## src/rtl/dphy_hs_burst_arbiter_if.sv

```systemverilog
// Handshake bundle between the link-layer packet sources, the HS burst
// arbiter and the DPHY_LPTX low-power transmitter.
interface dphy_hs_burst_arbiter_if #(
  parameter int NUM_REQ = 4
);
  logic               Enable;
  logic [NUM_REQ-1:0] Req;
  logic               HSTX_EN;
  logic               LPTX_EN;
  logic               TxRequestHS;
  logic [NUM_REQ-1:0] Grant;
  logic               HsReady;
  logic               Err;

  // Requester / LPTX side: drives requests and the HS enable status.
  modport master (
    output Enable, Req, HSTX_EN,
    input  LPTX_EN, TxRequestHS, Grant, HsReady, Err
  );

  // Arbiter side.
  modport slave (
    input  Enable, Req, HSTX_EN,
    output LPTX_EN, TxRequestHS, Grant, HsReady, Err
  );
endinterface

```

## src/rtl/dphy_hs_burst_arbiter.sv

```systemverilog
// Round-robin arbiter sharing one D-PHY HS data lane among NUM_REQ packet
// sources: grants the lane, requests HS from the LPTX, bounds the HS window,
// sequences HS exit and enforces a stop-state gap between bursts.
module dphy_hs_burst_arbiter #(
  parameter int NUM_REQ    = 4,
  parameter int BURST_MAX  = 64,
  parameter int GAP_TIME   = 8,
  parameter int HS_TIMEOUT = 32
) (
  input  logic                    LPTX_CLK,
  input  logic                    TxRst_n,
  dphy_hs_burst_arbiter_if.slave  bus
);

  localparam int PW = (NUM_REQ > 1) ? $clog2(NUM_REQ) : 1;
  localparam int WW = $clog2(HS_TIMEOUT + 1);
  localparam int BW = $clog2(BURST_MAX + 1);
  localparam int GW = $clog2(GAP_TIME + 1);

  localparam logic [2:0] S_IDLE   = 3'd0;
  localparam logic [2:0] S_REQ_HS = 3'd1;
  localparam logic [2:0] S_BURST  = 3'd2;
  localparam logic [2:0] S_EXIT   = 3'd3;
  localparam logic [2:0] S_GAP    = 3'd4;

  logic [2:0]         state, state_nxt;
  logic [PW-1:0]      rr_ptr, ptr_nxt;
  logic [WW-1:0]      wait_cnt, wait_nxt;
  logic [BW-1:0]      burst_cnt, burst_nxt;
  logic [GW-1:0]      gap_cnt, gap_nxt;
  logic [NUM_REQ-1:0] grant_q, grant_nxt;
  logic               txreq_q, txreq_nxt;
  logic               rdy_q, rdy_nxt;
  logic               lptx_en_q;
  logic               err_q, err_pend, err_evt;
  logic               found;
  logic [PW-1:0]      win_idx;
  logic               req_g;
  logic               wait_hit, burst_hit, gap_hit;

  assign req_g     = |(bus.Req & grant_q);
  assign wait_hit  = (wait_cnt  >= WW'(HS_TIMEOUT - 1));
  assign burst_hit = (burst_cnt >= BW'(BURST_MAX - 1));
  assign gap_hit   = (gap_cnt   >= GW'(GAP_TIME - 1));

  // Round-robin pick: lowest requester above the pointer, else lowest overall.
  always_comb begin
    found   = 1'b0;
    win_idx = '0;
    for (int unsigned j = 0; j < NUM_REQ; j++) begin
      if (!found && bus.Req[j] && (j > 32'(rr_ptr))) begin
        found   = 1'b1;
        win_idx = PW'(j);
      end
    end
    for (int unsigned j = 0; j < NUM_REQ; j++) begin
      if (!found && bus.Req[j]) begin
        found   = 1'b1;
        win_idx = PW'(j);
      end
    end
  end

  // Next-state and next-output decode for the lane ownership FSM.
  always_comb begin
    state_nxt = state;
    ptr_nxt   = rr_ptr;
    grant_nxt = grant_q;
    txreq_nxt = txreq_q;
    rdy_nxt   = rdy_q;
    err_evt   = 1'b0;
    case (state)
      S_IDLE: begin
        if (bus.Enable && found) begin
          grant_nxt = NUM_REQ'(1) << win_idx;
          ptr_nxt   = win_idx;
          txreq_nxt = 1'b1;
          state_nxt = S_REQ_HS;
        end
      end
      S_REQ_HS: begin
        if (bus.HSTX_EN) begin
          rdy_nxt   = 1'b1;
          state_nxt = S_BURST;
        end else if (!req_g || !bus.Enable) begin
          state_nxt = S_EXIT;
        end else if (wait_hit) begin
          err_evt   = 1'b1;
          state_nxt = S_EXIT;
        end
      end
      S_BURST: begin
        if (!bus.HSTX_EN) begin
          err_evt   = 1'b1;
          state_nxt = S_EXIT;
        end else if (!req_g || burst_hit || !bus.Enable) begin
          state_nxt = S_EXIT;
        end
      end
      S_EXIT: begin
        if (!bus.HSTX_EN) begin
          state_nxt = S_GAP;
        end else if (wait_hit) begin
          err_evt   = 1'b1;
          state_nxt = S_GAP;
        end
      end
      S_GAP: begin
        if (gap_hit) state_nxt = S_IDLE;
      end
      default: begin
        state_nxt = S_IDLE;
      end
    endcase
    // Lane is released on the same edge the FSM leaves REQ_HS/BURST.
    if (state_nxt == S_EXIT && state != S_EXIT) begin
      txreq_nxt = 1'b0;
      rdy_nxt   = 1'b0;
      grant_nxt = '0;
    end
    if (state_nxt == S_IDLE && state != S_IDLE) begin
      txreq_nxt = 1'b0;
      rdy_nxt   = 1'b0;
      grant_nxt = '0;
    end
  end

  // Saturating per-state counters, cleared on every state change.
  always_comb begin
    wait_nxt  = wait_cnt;
    burst_nxt = burst_cnt;
    gap_nxt   = gap_cnt;
    if (state_nxt != state) begin
      wait_nxt  = '0;
      burst_nxt = '0;
      gap_nxt   = '0;
    end else begin
      case (state)
        S_REQ_HS, S_EXIT: if (wait_cnt != WW'(HS_TIMEOUT)) wait_nxt = wait_cnt + 1'b1;
        S_BURST:          if (burst_cnt != BW'(BURST_MAX)) burst_nxt = burst_cnt + 1'b1;
        S_GAP:            if (gap_cnt != GW'(GAP_TIME)) gap_nxt = gap_cnt + 1'b1;
        default:          ;
      endcase
    end
  end

  // State, counters and registered outputs.
  always_ff @(posedge LPTX_CLK or negedge TxRst_n) begin
    if (!TxRst_n) begin
      state     <= S_IDLE;
      rr_ptr    <= PW'(NUM_REQ - 1);
      wait_cnt  <= '0;
      burst_cnt <= '0;
      gap_cnt   <= '0;
      grant_q   <= '0;
      txreq_q   <= 1'b0;
      rdy_q     <= 1'b0;
      lptx_en_q <= 1'b0;
      err_q     <= 1'b0;
      err_pend  <= 1'b0;
    end else begin
      state     <= state_nxt;
      rr_ptr    <= ptr_nxt;
      wait_cnt  <= wait_nxt;
      burst_cnt <= burst_nxt;
      gap_cnt   <= gap_nxt;
      grant_q   <= grant_nxt;
      txreq_q   <= txreq_nxt;
      rdy_q     <= rdy_nxt;
      lptx_en_q <= bus.Enable;
      // An error arriving while Err is already high is held one cycle so
      // back-to-back events still appear as separate pulses.
      err_q     <= (err_evt | err_pend) & ~err_q;
      err_pend  <= (err_evt | err_pend) & err_q;
    end
  end

  assign bus.LPTX_EN     = lptx_en_q;
  assign bus.TxRequestHS = txreq_q;
  assign bus.Grant       = grant_q;
  assign bus.HsReady     = rdy_q;
  assign bus.Err         = err_q;

endmodule

```

## src/flat_wrapper.sv

```systemverilog
// flat-port wrapper written by rule: the top's interface ports become plain ports
module dphy_hs_burst_arbiter_flat 
#(
  parameter int NUM_REQ    = 4,
  parameter int BURST_MAX  = 64,
  parameter int GAP_TIME   = 8,
  parameter int HS_TIMEOUT = 32
)
  (LPTX_CLK, TxRst_n, bus_Enable, bus_Req, bus_HSTX_EN, bus_LPTX_EN, bus_TxRequestHS, bus_Grant, bus_HsReady, bus_Err);
  dphy_hs_burst_arbiter_if #(.NUM_REQ(NUM_REQ)) bus_i ();
  input  logic LPTX_CLK;
  input  logic TxRst_n;
  input wire logic [$bits(bus_i.Enable)-1:0] bus_Enable;
  input wire logic [$bits(bus_i.Req)-1:0] bus_Req;
  input wire logic [$bits(bus_i.HSTX_EN)-1:0] bus_HSTX_EN;
  output wire logic [$bits(bus_i.LPTX_EN)-1:0] bus_LPTX_EN;
  output wire logic [$bits(bus_i.TxRequestHS)-1:0] bus_TxRequestHS;
  output wire logic [$bits(bus_i.Grant)-1:0] bus_Grant;
  output wire logic [$bits(bus_i.HsReady)-1:0] bus_HsReady;
  output wire logic [$bits(bus_i.Err)-1:0] bus_Err;
  assign bus_i.Enable = bus_Enable;
  assign bus_i.Req = bus_Req;
  assign bus_i.HSTX_EN = bus_HSTX_EN;
  assign bus_LPTX_EN = bus_i.LPTX_EN;
  assign bus_TxRequestHS = bus_i.TxRequestHS;
  assign bus_Grant = bus_i.Grant;
  assign bus_HsReady = bus_i.HsReady;
  assign bus_Err = bus_i.Err;
  dphy_hs_burst_arbiter #(.NUM_REQ(NUM_REQ), .BURST_MAX(BURST_MAX), .GAP_TIME(GAP_TIME), .HS_TIMEOUT(HS_TIMEOUT)) u_core (.LPTX_CLK(LPTX_CLK), .TxRst_n(TxRst_n), .bus(bus_i));
endmodule
```

## config.mk

```make
export PLATFORM = asap7
export DESIGN_NAME = dphy_hs_burst_arbiter_flat
export DESIGN_NICKNAME = d
export VERILOG_FILES = /design/src/rtl/dphy_hs_burst_arbiter_if.sv /design/src/rtl/dphy_hs_burst_arbiter.sv /design/src/flat_wrapper.sv
export SDC_FILE = /design/constraint.sdc
export NUM_CORES = 1
export LEC_CHECK = 0
export ABC_AREA = 1
export BUFFER_PORTS_ARGS = -buffer_cell BUFx2_ASAP7_75t_R
export CAP_MARGIN = 20
export CORE_MARGIN = 1.5
export CORE_UTILIZATION = 50
export CORNER = TC
export DETAILED_ROUTE_END_ITERATION = 12
export GPL_ROUTABILITY_DRIVEN = 0
export PLACE_DENSITY = 0.78
export SLEW_MARGIN = 30
export SYNTH_ARGS = -nofsm -noshare
export SYNTH_HDL_FRONTEND = slang
export SYNTH_SLANG_ARGS = --single-unit
```

## constraint.sdc

```tcl
# times in ps, capacitances in fF
create_clock -name LPTX_CLK -period 680 [get_ports LPTX_CLK]
set_clock_uncertainty 10 [all_clocks]
set_input_delay 34 -clock LPTX_CLK [delete_from_list [all_inputs] [get_ports LPTX_CLK]]
set_output_delay 34 -clock LPTX_CLK [all_outputs]
set_load 2 [all_outputs]
```

======== Yosys cells after proc, flatten, opt, wreduce, memory -nomap -nowiden ========
Index checks and enable logic that the tools add are counted.
storage, ports and cells
  bits in registers ....................... 31
  input port bits ......................... 8
  output and inout port bits .............. 8
  word-level logic and storage cells ...... 131
operators by class
  $add $sub $neg .......................... 3
  $lt $le $gt $ge ......................... 6
  eq/ne operators ......................... 10
  shifts and indexed selects .............. 1
  multiplexer cells ....................... 51
  bitwise logic cells ..................... 5
  reductions and logical operators ........ 44
operators with widths
  kind                   number
  $mux W4                7
  $mux W3                9
  $mux W1                21
  $mux W7                3
  $mux W6                3
  $pmux W3 S5            1
  $reduce_bool A3 Y1     5
  $logic_and A1 B1 Y1    12
  $mux W2                6
  $reduce_and A2 Y1      6
  $reduce_bool A2 Y1     6
  $eq A3 B2 Y1 const B   3
  $logic_not A1 Y1       8
  $add A7 B1 Y7 const B  1
  $ge A7 B6 Y1 const B   1
  $ne A7 B7 Y1 const B   1
  $add A6 B1 Y6 const B  1
  $ge A6 B5 Y1 const B   1
  $logic_not A3 Y1       2
  $ne A6 B6 Y1 const B   1
  $add A4 B1 Y4 const B  1
  $and A4 B4 Y4          1
  $ge A4 B3 Y1 const B   1
  $gt A2 B2 Y1 const A   2
  14 further kinds       17

======== Longest topological paths before layout ========
Gate-level depths: netlist of the first run.
  depth after elaboration ................. 30
  mapped depth ............................ 10
  depth with buffers taken out ............ 10

======== Worst setup path after synthesis of the first run ========
OpenSTA, ideal clock, no wires.
  path kind ............................... register -> register
  start ................................... reg u_core.wait_cnt[0]
  end ..................................... reg u_core.burst_cnt[3]
  library setup time ...................... 23.1 ps
  arrival time ............................ 281.8 ps
  data required time ...................... 646.9 ps
  slack ................................... 365.1 ps
  stages on the path, launching flop included .. 10
  buffers on the path ..................... 2
  clock period less this slack ............ 314.9 ps
  cell sequence ........................... DFFASRHQNx1 -> NOR2x2 -> NAND2x2 -> OAI21x1 -> OA21x2 -> NOR3x1 -> OR3x2 -> BUFx12f -> BUFx12f -> NOR3x2
between the ends
  word-level cells in the longest chain between the ends .. 8
  elaborated cells between the ends (all ways) .. 12
  those cells by class .................... order compare (1); eq/ne (1); mux (7); reduce/logical (3)
ends and longest elaborated chain
  element                       line                          RTL
  from (decl)                   dphy_hs_burst_arbiter.sv:28   logic [WW-1:0] wait_cnt, wait_nxt;
  from (signal assigned)        dphy_hs_burst_arbiter.sv:164  wait_cnt <= wait_nxt;
  $ge A6 B5 Y1 *                dphy_hs_burst_arbiter.sv:42   assign wait_hit = (wait_cnt >= WW'(HS_TIMEOUT - 1));
  $mux W3                       dphy_hs_burst_arbiter.sv:87   end else if (wait_hit) begin
  $mux W3                       dphy_hs_burst_arbiter.sv:85   end else if (!req_g || !bus.Enable) begin
  $mux W3                       dphy_hs_burst_arbiter.sv:82   if (bus.HSTX_EN) begin
  $pmux W3 S5 *                 dphy_hs_burst_arbiter.sv:72   case (state)
  $ne A3 B3 Y1 *                dphy_hs_burst_arbiter.sv:133  if (state_nxt != state) begin
  $reduce_bool A2 Y1 (no line)  -
  $reduce_and A2 Y1 (no line)   -
  to (signal assigned)          dphy_hs_burst_arbiter.sv:165  burst_cnt <= burst_nxt;
  to (decl)                     dphy_hs_burst_arbiter.sv:29   logic [BW-1:0] burst_cnt, burst_nxt;
Every way passes the cells marked *; elsewhere a longest branch is shown, timed or not.
A chain may end at the register's enable or synchronous reset.

======== Worst setup path in the final report of the first run ========
  start ................................... reg u_core.state[2]
  end ..................................... reg u_core.burst_cnt[6]
between the ends
  word-level cells in the longest chain between the ends .. 7
  elaborated cells between the ends (all ways) .. 20
  those cells by class .................... eq/ne (5); mux (11); reduce/logical (4)
ends and longest elaborated chain
  element                       line                          RTL
  from (decl)                   dphy_hs_burst_arbiter.sv:26   logic [2:0] state, state_nxt;
  from (signal assigned)        dphy_hs_burst_arbiter.sv:162  state <= state_nxt;
  $mux W3                       dphy_hs_burst_arbiter.sv:87
  $mux W3                       dphy_hs_burst_arbiter.sv:85
  $mux W3                       dphy_hs_burst_arbiter.sv:82
  $pmux W3 S5                   dphy_hs_burst_arbiter.sv:72
  $ne A3 B3 Y1                  dphy_hs_burst_arbiter.sv:133
  $reduce_bool A2 Y1 (no line)  -
  $reduce_and A2 Y1 (no line)   -
Several ways; a longest one is shown, not always the timed one.

==> flow_results.org, run 1 <==
** Die
- The initial utilization of the core area, before any placement, comes to 0.520.
- DIE AREA :: 117 um^2
- The initialized floorplan defines 28 standard-cell rows.
- Pin placement for this block handled 16 I/O pins.
- From bottom edge to top edge, the die measures 10.8 um.
- In this run the standard cell core region covers 58.8 um^2.
- The floorplan step set the die width to 10.8 um.

** Place
- Once detailed placement completed, the half-perimeter wirelength came to 335 um.
- Quantity of I/O buffers inserted on ports :: 15
- Worst slack, placed :: 315 ps
- In this run, placement finished with an instance count of 289.

** Route
- Vias per std cell :: 5.72
- The detailed router finished its first iteration with 27 violations.
- M2 routed wirelength after detailed routing :: 177 um
- The final layout contains routed wiring with a total length of 425 um.
- DRT antenna net count :: 0
- Vias :: 1716
- DRC violations left :: 0
- Summed over all nets, wire length on M3 after detailed routing comes to 212 um.
- The routed design uses 20 um of M4 wire.
- The first detailed-routing pass took 2 iterations.
- Wire per inst :: 1.42 um

** Power and ir drop
- Leakage power :: 22.3 nW
- Power per standard cell area :: 7610 nW/um^2
- The completed layout was analyzed and its total power is 0.000264 W.
- Max rail drop VDD :: 2.61 mV

** GRT
- The number of global-route vias before repair came to 1676.
- Entering global routing, the biggest net connects 32 pins.
- For this run, the total global-route usage over all layers was measured as 0.0496.
- Wire length of the first global-routing pass :: 740 um
- Grt ovf :: 0

** Yosys
- Commonest cells post-synth :: DFFASRHQNx1_ASAP7_75t_R (31), INVx1_ASAP7_75t_R (24), NAND2x1_ASAP7_75t_R (19)
- Sorting the synthesized cells by area gives the leading types as DFFASRHQNx1_ASAP7_75t_R (38%), NOR3x2_ASAP7_75t_R (10%), NAND2x1_ASAP7_75t_R (5.4%).
- Share of the synthesized area in the top cell type :: 0.385
- Commonest register cell after synthesis :: DFFASRHQNx1_ASAP7_75t_R
- In this run, distinct cell masters in the synthesized netlist total 31.
- Cell Area, Synth :: 30.6 um^2
- For this run, the number of Yosys warnings is 1.
- Yosys reg bits :: 31
- Fraction of the yosys area taken by sequential cells :: 0.385
- Gate count of the mapped netlist :: 192
- DFFASRHQNx1_ASAP7_75t_R takes more of the synthesized area than any other cell.
- Among all cell types in the netlist, the one instantiated most often is DFFASRHQNx1_ASAP7_75t_R.
- Mean area per synthesized cell :: 0.159 um^2
- Share of async-settable or async-resettable flops after synthesis :: 1.00

** Critical path
- The worst register-to-register path begins at u_core.state[2].
- Worst reg2reg setup slack :: 309 ps
- Crit path top cell by count :: INVx2_ASAP7_75t_R
- Arr. time, crit path :: 401 ps
- On the worst path, the slowest cell contributes a delay of 84 ps.
- Kind of critical path :: reg2reg
- Nature of the critical path endpoint :: flip-flop
- Reg2Reg Depth :: 6
- The signal on the critical path passes through INVx2, OR3x1, INVx2, AOI21x1, NAND2x2, NOR3x1.
- Capturing point of the worst reg2reg path :: u_core.burst_cnt[6]
- Along the worst path, the maximum fanout reaches 17.
- Required time of the critical path :: 710 ps
- Worst path buffer plus inverter count :: 2
- STA classifies the critical path startpoint as a flip-flop.
- Slowest cell on the critical path :: DFFASRHQNx1_ASAP7_75t_R
- In this design, the largest share of critical-path delay is due to simple AND/OR/NAND/NOR gates.

** CTS
- Clock edge transition at the registers on the reported setup and hold paths :: 31 ps
- TritonCTS created 5 clock buffers.
- Worst skew pair latency :: 50 ps
- CTS saw 31 sinks.
- Number of gates resized after cts :: 0
- CTS placed an instance of BUFx2_ASAP7_75t_R at the clock tree root.
- Clock Path Buffers :: 2
- The H-tree was split into 2 levels.
- Once the clock tree was built, the setup fixing pass inserted 0 buffers.
- In this run, post-CTS hold repair placed 3 buffers.
- CTS tree :: done

** Final layout
- Of the cells placed in the final design, the portion with a size suffix greater than 1 is 0.320.
- Post-layout utilization of the core :: 0.590
- From synthesis to final layout, the design area changed by 13.5%.
- The number of antenna diodes in the final layout is 0.
- The final layout contains 251 nets.
- After filler insertion, the fill cell instance count of the layout stands at 299.
- For this run, the number of standard cells in the final layout without fillers is 300.

** STA
- After layout, the worst setup slack is 309 ps.
- Final min period :: 371 ps
- The final-report hold violation count is 0.
- Number of endpoints failing setup at the final stage :: 0
- Adding up every negative setup slack in the final design gives 0 ps.
- Max frequency :: 2.70 GHz
- Dividing the final minimum period by the clock period gives 0.545.
- Transition time at the pin with the least slew margin :: 193 ps
- Setup repair after global routing left no endpoint under its margin.
- Headroom to the max-slew limit came out at 0.398.
- The count of pins over their slew limit is 0.

** Outcome
- The flow ran to the end, and the final reports show no timing, DRC or antenna violations.

** Job
- Max capacitance violation total :: 0

** Worst hold path
- Type of the tightest min-delay check :: in2async
-- state kept, by name, summed over array words and instances, names as in the netlist --
name                    count
u_core.gap_cnt              4
u_core.bus.TxRequestHS      1
u_core.wait_cnt             6
u_core.state                3
u_core.bus.LPTX_EN          1
u_core.bus.Err              1
u_core.bus.Grant            4
u_core.rr_ptr               2
u_core.err_pend             1
u_core.bus.HsReady          1
u_core.burst_cnt            7
-- layer usage --
metal  GRT usage  part of all wire
M5        0.0176             0.035
M4        0.0110             0.047
M7             0                 0
M6             0                 0
M2         0.113              0.42
M3        0.0992              0.50
-- worst max-delay path by stage --
| stage | from | end | slack [ps] | depth (start not counted) |
|---|---|---|---|---|
| after floorplan | u_core.wait_cnt[0] | u_core.burst_cnt[3] | 365 | 9 |
| after global placement | u_core.state[2] | u_core.wait_cnt[3] | 323 | 6 |
| after detailed placement | u_core.state[2] | u_core.wait_cnt[3] | 315 | 6 |
| after CTS | u_core.state[2] | u_core.wait_cnt[3] | 315 | 6 |
| after global routing | u_core.state[2] | u_core.burst_cnt[6] | 294 | 6 |
| final | u_core.state[2] | u_core.burst_cnt[6] | 309 | 6 |
-- area by class of cell --
type                    count  area (um^2)  area share
multi-input cells         126         16.4       0.474
repair buffers             18         1.31      0.0378
tie cells                  31         1.36      0.0391
well taps                  56         1.63      0.0471
inverters                  30         1.40      0.0403
clock inverters             1       0.0729     0.00210
clock buffers               7        0.744      0.0214
flip-flops and latches     31         11.8       0.339
-- report_power, final --
group | internal, W | total [W] | switching [W]
clock network | 0.0000191 | 0.0000374 | 0.0000183
registers | 0.0000560 | 0.0000683 | 0.0000123
logic | 0.0000467 | 0.000158 | 0.000112
-- kinds of logic after synthesis --
logic type | Yosys count | synth area share
AND/OR/NAND/NOR | 81 | 0.360
AO/OA/AOI/OAI | 35 | 0.125
buffers and inverters | 34 | 0.0763
flip-flops | 31 | 0.385
XOR/XNOR | 10 | 0.0525
other | 1 | 0.00143
-- layout by cell type (no fill, tap or decap), types with 2 or more instances in the layout --
cell type	count
OA21x2_ASAP7_75t_R	8
XOR2x2_ASAP7_75t_R	5
OR3x1_ASAP7_75t_R	4
TIEHIx1_ASAP7_75t_R	31
BUFx2_ASAP7_75t_R	23
NOR3x1_ASAP7_75t_R	8
INVx1_ASAP7_75t_R	24
NOR3x2_ASAP7_75t_R	11
AND2x2_ASAP7_75t_R	4
AOI21x1_ASAP7_75t_R	7
INVx2_ASAP7_75t_R	6
AND3x1_ASAP7_75t_R	3
NAND3x1_ASAP7_75t_R	5
NAND2x1_ASAP7_75t_R	19
DFFASRHQNx1_ASAP7_75t_R	31
NAND2x2_ASAP7_75t_R	5
AOI22x1_ASAP7_75t_R	2
OAI21x1_ASAP7_75t_R	8
XNOR2x2_ASAP7_75t_R	5
NOR2x1_ASAP7_75t_R	13
AO21x1_ASAP7_75t_R	8
NOR2x2_ASAP7_75t_R	3
-- through the flow --
step / instance area [um^2] / hold WS [ps]
3_5_place_dp: 33.7 / 33.0
2_1_floorplan: 31.9 / -2.67
5_1_grt: 34.7 / 8.78
4_1_cts: 34.7 / 7.43
3_3_place_gp: 33.7 / 32.3
6_report: 34.7 / 7.10
(Power assumes the default switching activity.)
==> inputs of run 2 (changes only) <==
clock period = 370 ps   (was 680 ps; I/O delays follow)
==> flow_results.org, run 2 (synthesis gave the netlist of run 1 again) <==
** GRT
- In the global route stage, overall resource usage came out at 0.0510.
- The first global-routing pass estimated 744 um of wire.
- Vias in the first global route :: 1647
- Grt ovf :: 0
- Entering global routing, the biggest net connects 30 pins.

** Route
- DRC violations left :: 0
- DRT antenna net count :: 0
- Using the TritonRoute via totals, the vias-per-cell ratio works out to 5.69.
- The routed layout has 1763 vias.
- Wire per inst :: 1.40 um
- Detailed-router iteration count before antenna repair :: 2
- For this block, the routed nets add up to 435 um of wire.
- First DRT Iteration DRCs :: 28

** Die
- Die Span Y :: 10.8 um
- DIE AREA :: 117 um^2
- Placeable core area :: 58.8 um^2
- The initial utilization of the core area, before any placement, comes to 0.520.
- The die is 10.8 um wide.
- Number of standard-cell rows in the floorplan :: 28
- For this design the top-level I/O count stands at 16.

** Final layout
- Post-layout utilization of the core :: 0.603
- The register with the most flip-flops in the layout has 7 of them.
- Non-filler cells in the finished layout :: 310
- Most frequent cells in the layout :: BUFx2_ASAP7_75t_R (31), DFFASRHQNx1_ASAP7_75t_R (31), TIEHIx1_ASAP7_75t_R (31), INVx1_ASAP7_75t_R (24), NAND2x1_ASAP7_75t_R (19)
- The final layout contains 261 nets.
- Share of layout cells above drive strength 1 :: 0.346
- Register bank with the most flops :: u_core.burst_cnt
- The area growth from synthesis to layout is 16.0%.
- The largest registers in the layout are u_core.burst_cnt x7, u_core.wait_cnt x6.
- The number of antenna diodes in the final layout is 0.

** STA
- In the finished design, the share of the clock period the worst path needs comes to 0.911.
- Transition time at the pin with the least slew margin :: 126 ps
- Post-route worst hold slack :: 8.92 ps
- The count of pins over their slew limit came to 0.
- Summed over all failing endpoints, the final setup total negative slack is 0 ps.
- Setup repair after global routing left no endpoint under its margin.
- Number of failing hold endpoints at the final stage :: 0
- Max-slew headroom :: 0.607
- Max frequency :: 2.97 GHz
- Final min period :: 337 ps
- Number of endpoints failing setup at the final stage :: 0

** Power and ir drop
- Max rail drop VDD :: 5.21 mV
- In this run the power density over the cells is 14100 nW/um^2.
- Leakage power :: 23.1 nW

** Critical path
- The worst setup path is captured at a flip-flop.
- Worst stage delay on the critical path :: 86 ps
- Category of the worst setup path launch point :: flip-flop
- The largest individual stage delay along the critical path comes from the cell DFFASRHQNx1_ASAP7_75t_R.
- Data on the critical path is required at its endpoint by 394 ps.
- Arr. time, crit path :: 361 ps
- In this run the worst path has a maximum fanout of 7.
- Crit path top cell by count :: AOI21x1_ASAP7_75t_R
- Walking the worst path, the cells encountered are INVx2, OR3x1, NOR3x2, AOI21x1, NAND2x2, AOI21x1, NAND2x1, OAI21x1.
- Kind of critical path :: reg2reg

** CTS
- Worst skew pair latency :: 50 ps
- Clk sink count :: 31
- Number of buffers inserted to repair setup after CTS :: 0
- Counting along the longest clock path gives a buffer depth of 2.
- Buffers inserted during clock tree synthesis total 5.
- Clock root buffer :: BUFx2_ASAP7_75t_R
- CTS tree :: done
- Clock-pin slew was measured on the worst setup and hold paths at 28 ps.
- The H-tree generated during clock tree synthesis spans 2 levels.

** Place
- The count of buffers added on input and output ports is 15.
- Half-perimeter wire length of the detailed placement result :: 336 um
- Placed cells :: 293

** Job
- Max capacitance violation total :: 0

** Worst hold path
- Type of the tightest min-delay check :: in2reg

** Outcome
- The flow ran to the end, and the final reports show no timing, DRC or antenna violations.
==> run 2: cell types whose count changed in the layout (fill, tap and decap cells not counted) <==
cell,previous run,this run
INVx3_ASAP7_75t_R,1,0
BUFx2_ASAP7_75t_R,23,31
BUFx8_ASAP7_75t_R,1,0
BUFx6f_ASAP7_75t_R,0,1
BUFx3_ASAP7_75t_R,0,3
==> run 2: stage by stage <==
| step | total power (W) | cell area [um^2] | worst slack [ps] |
|---|---|---|---|
| detailed placement | 0.000438 | 34.1 | 28.8 |
| finish | 0.000499 | 35.4 | 33.0 |
| floorplan | 0.000432 | 31.9 | 55.1 |
| global route | 0.000520 | 35.4 | 16.3 |
| global placement | 0.000437 | 34.1 | 30.9 |
| CTS | 0.000502 | 35.4 | 33.4 |
==> run 2: what timing repair did <==
action / CTS / global route
gates resized for setup: 0 / 0
endpoints found under the hold margin: 33 / 0
hold buffers: 9 / 0
==> run 2: metal layers <==
layer	GRT usage	share of wire	wire, um	up-vias
M5	0.0180	0.034	15	0
M7	0	0	0	-
M1	-	-	-	695
M2	0.124	0.41	179	993
M6	0	0	0	0
M4	0.0135	0.071	31	17
M3	0.0943	0.48	210	58
==> run 2: report_power, final <==
| group | switching, W | internal [W] | total (W) |
|---|---|---|---|
| Sequential | 0.0000227 | 0.000103 | 0.000126 |
| Clock | 0.0000326 | 0.0000303 | 0.0000628 |
| Combinational | 0.000209 | 0.000102 | 0.000311 |
| Total | 0.000264 | 0.000235 | 0.000499 |
==> run 2: area by class of cell <==
class                           instances  area, um^2
Sequential cell                        31        11.8
Fill cell                             314        23.3
Tap cell                               56        1.63
Multi-Input combinational cell        126        16.4
Clock buffer                            8       0.714
Tie cell                               31        1.36
Inverter                               30        1.40
Timing Repair Buffer                   28        2.16
==> run 2: final timing paths <==
check / depth (start not counted) / from / to / slack (ps)
worst max-delay path: 8 / u_core.state[2] / u_core.bus.Grant[3] / 33
worst min-delay path: 4 / bus_Req[1] / u_core.bus.Grant[1] / 9
worst max register to register: 8 / u_core.state[2] / u_core.bus.Grant[3] / 33
worst min register to register: 1 / u_core.bus.Err / u_core.err_pend / 44
max in group asynchronous: 5 / TxRst_n / u_core.state[2] / 278
min in group asynchronous: 5 / TxRst_n / u_core.rr_ptr[0] / 11
==> run 2: critical path: cells and delay by family (launching register included) <==
family	cells	cell delay, ps
flops	1	86
compound gates	3	88
buf+inv	1	17
simple gates	4	117
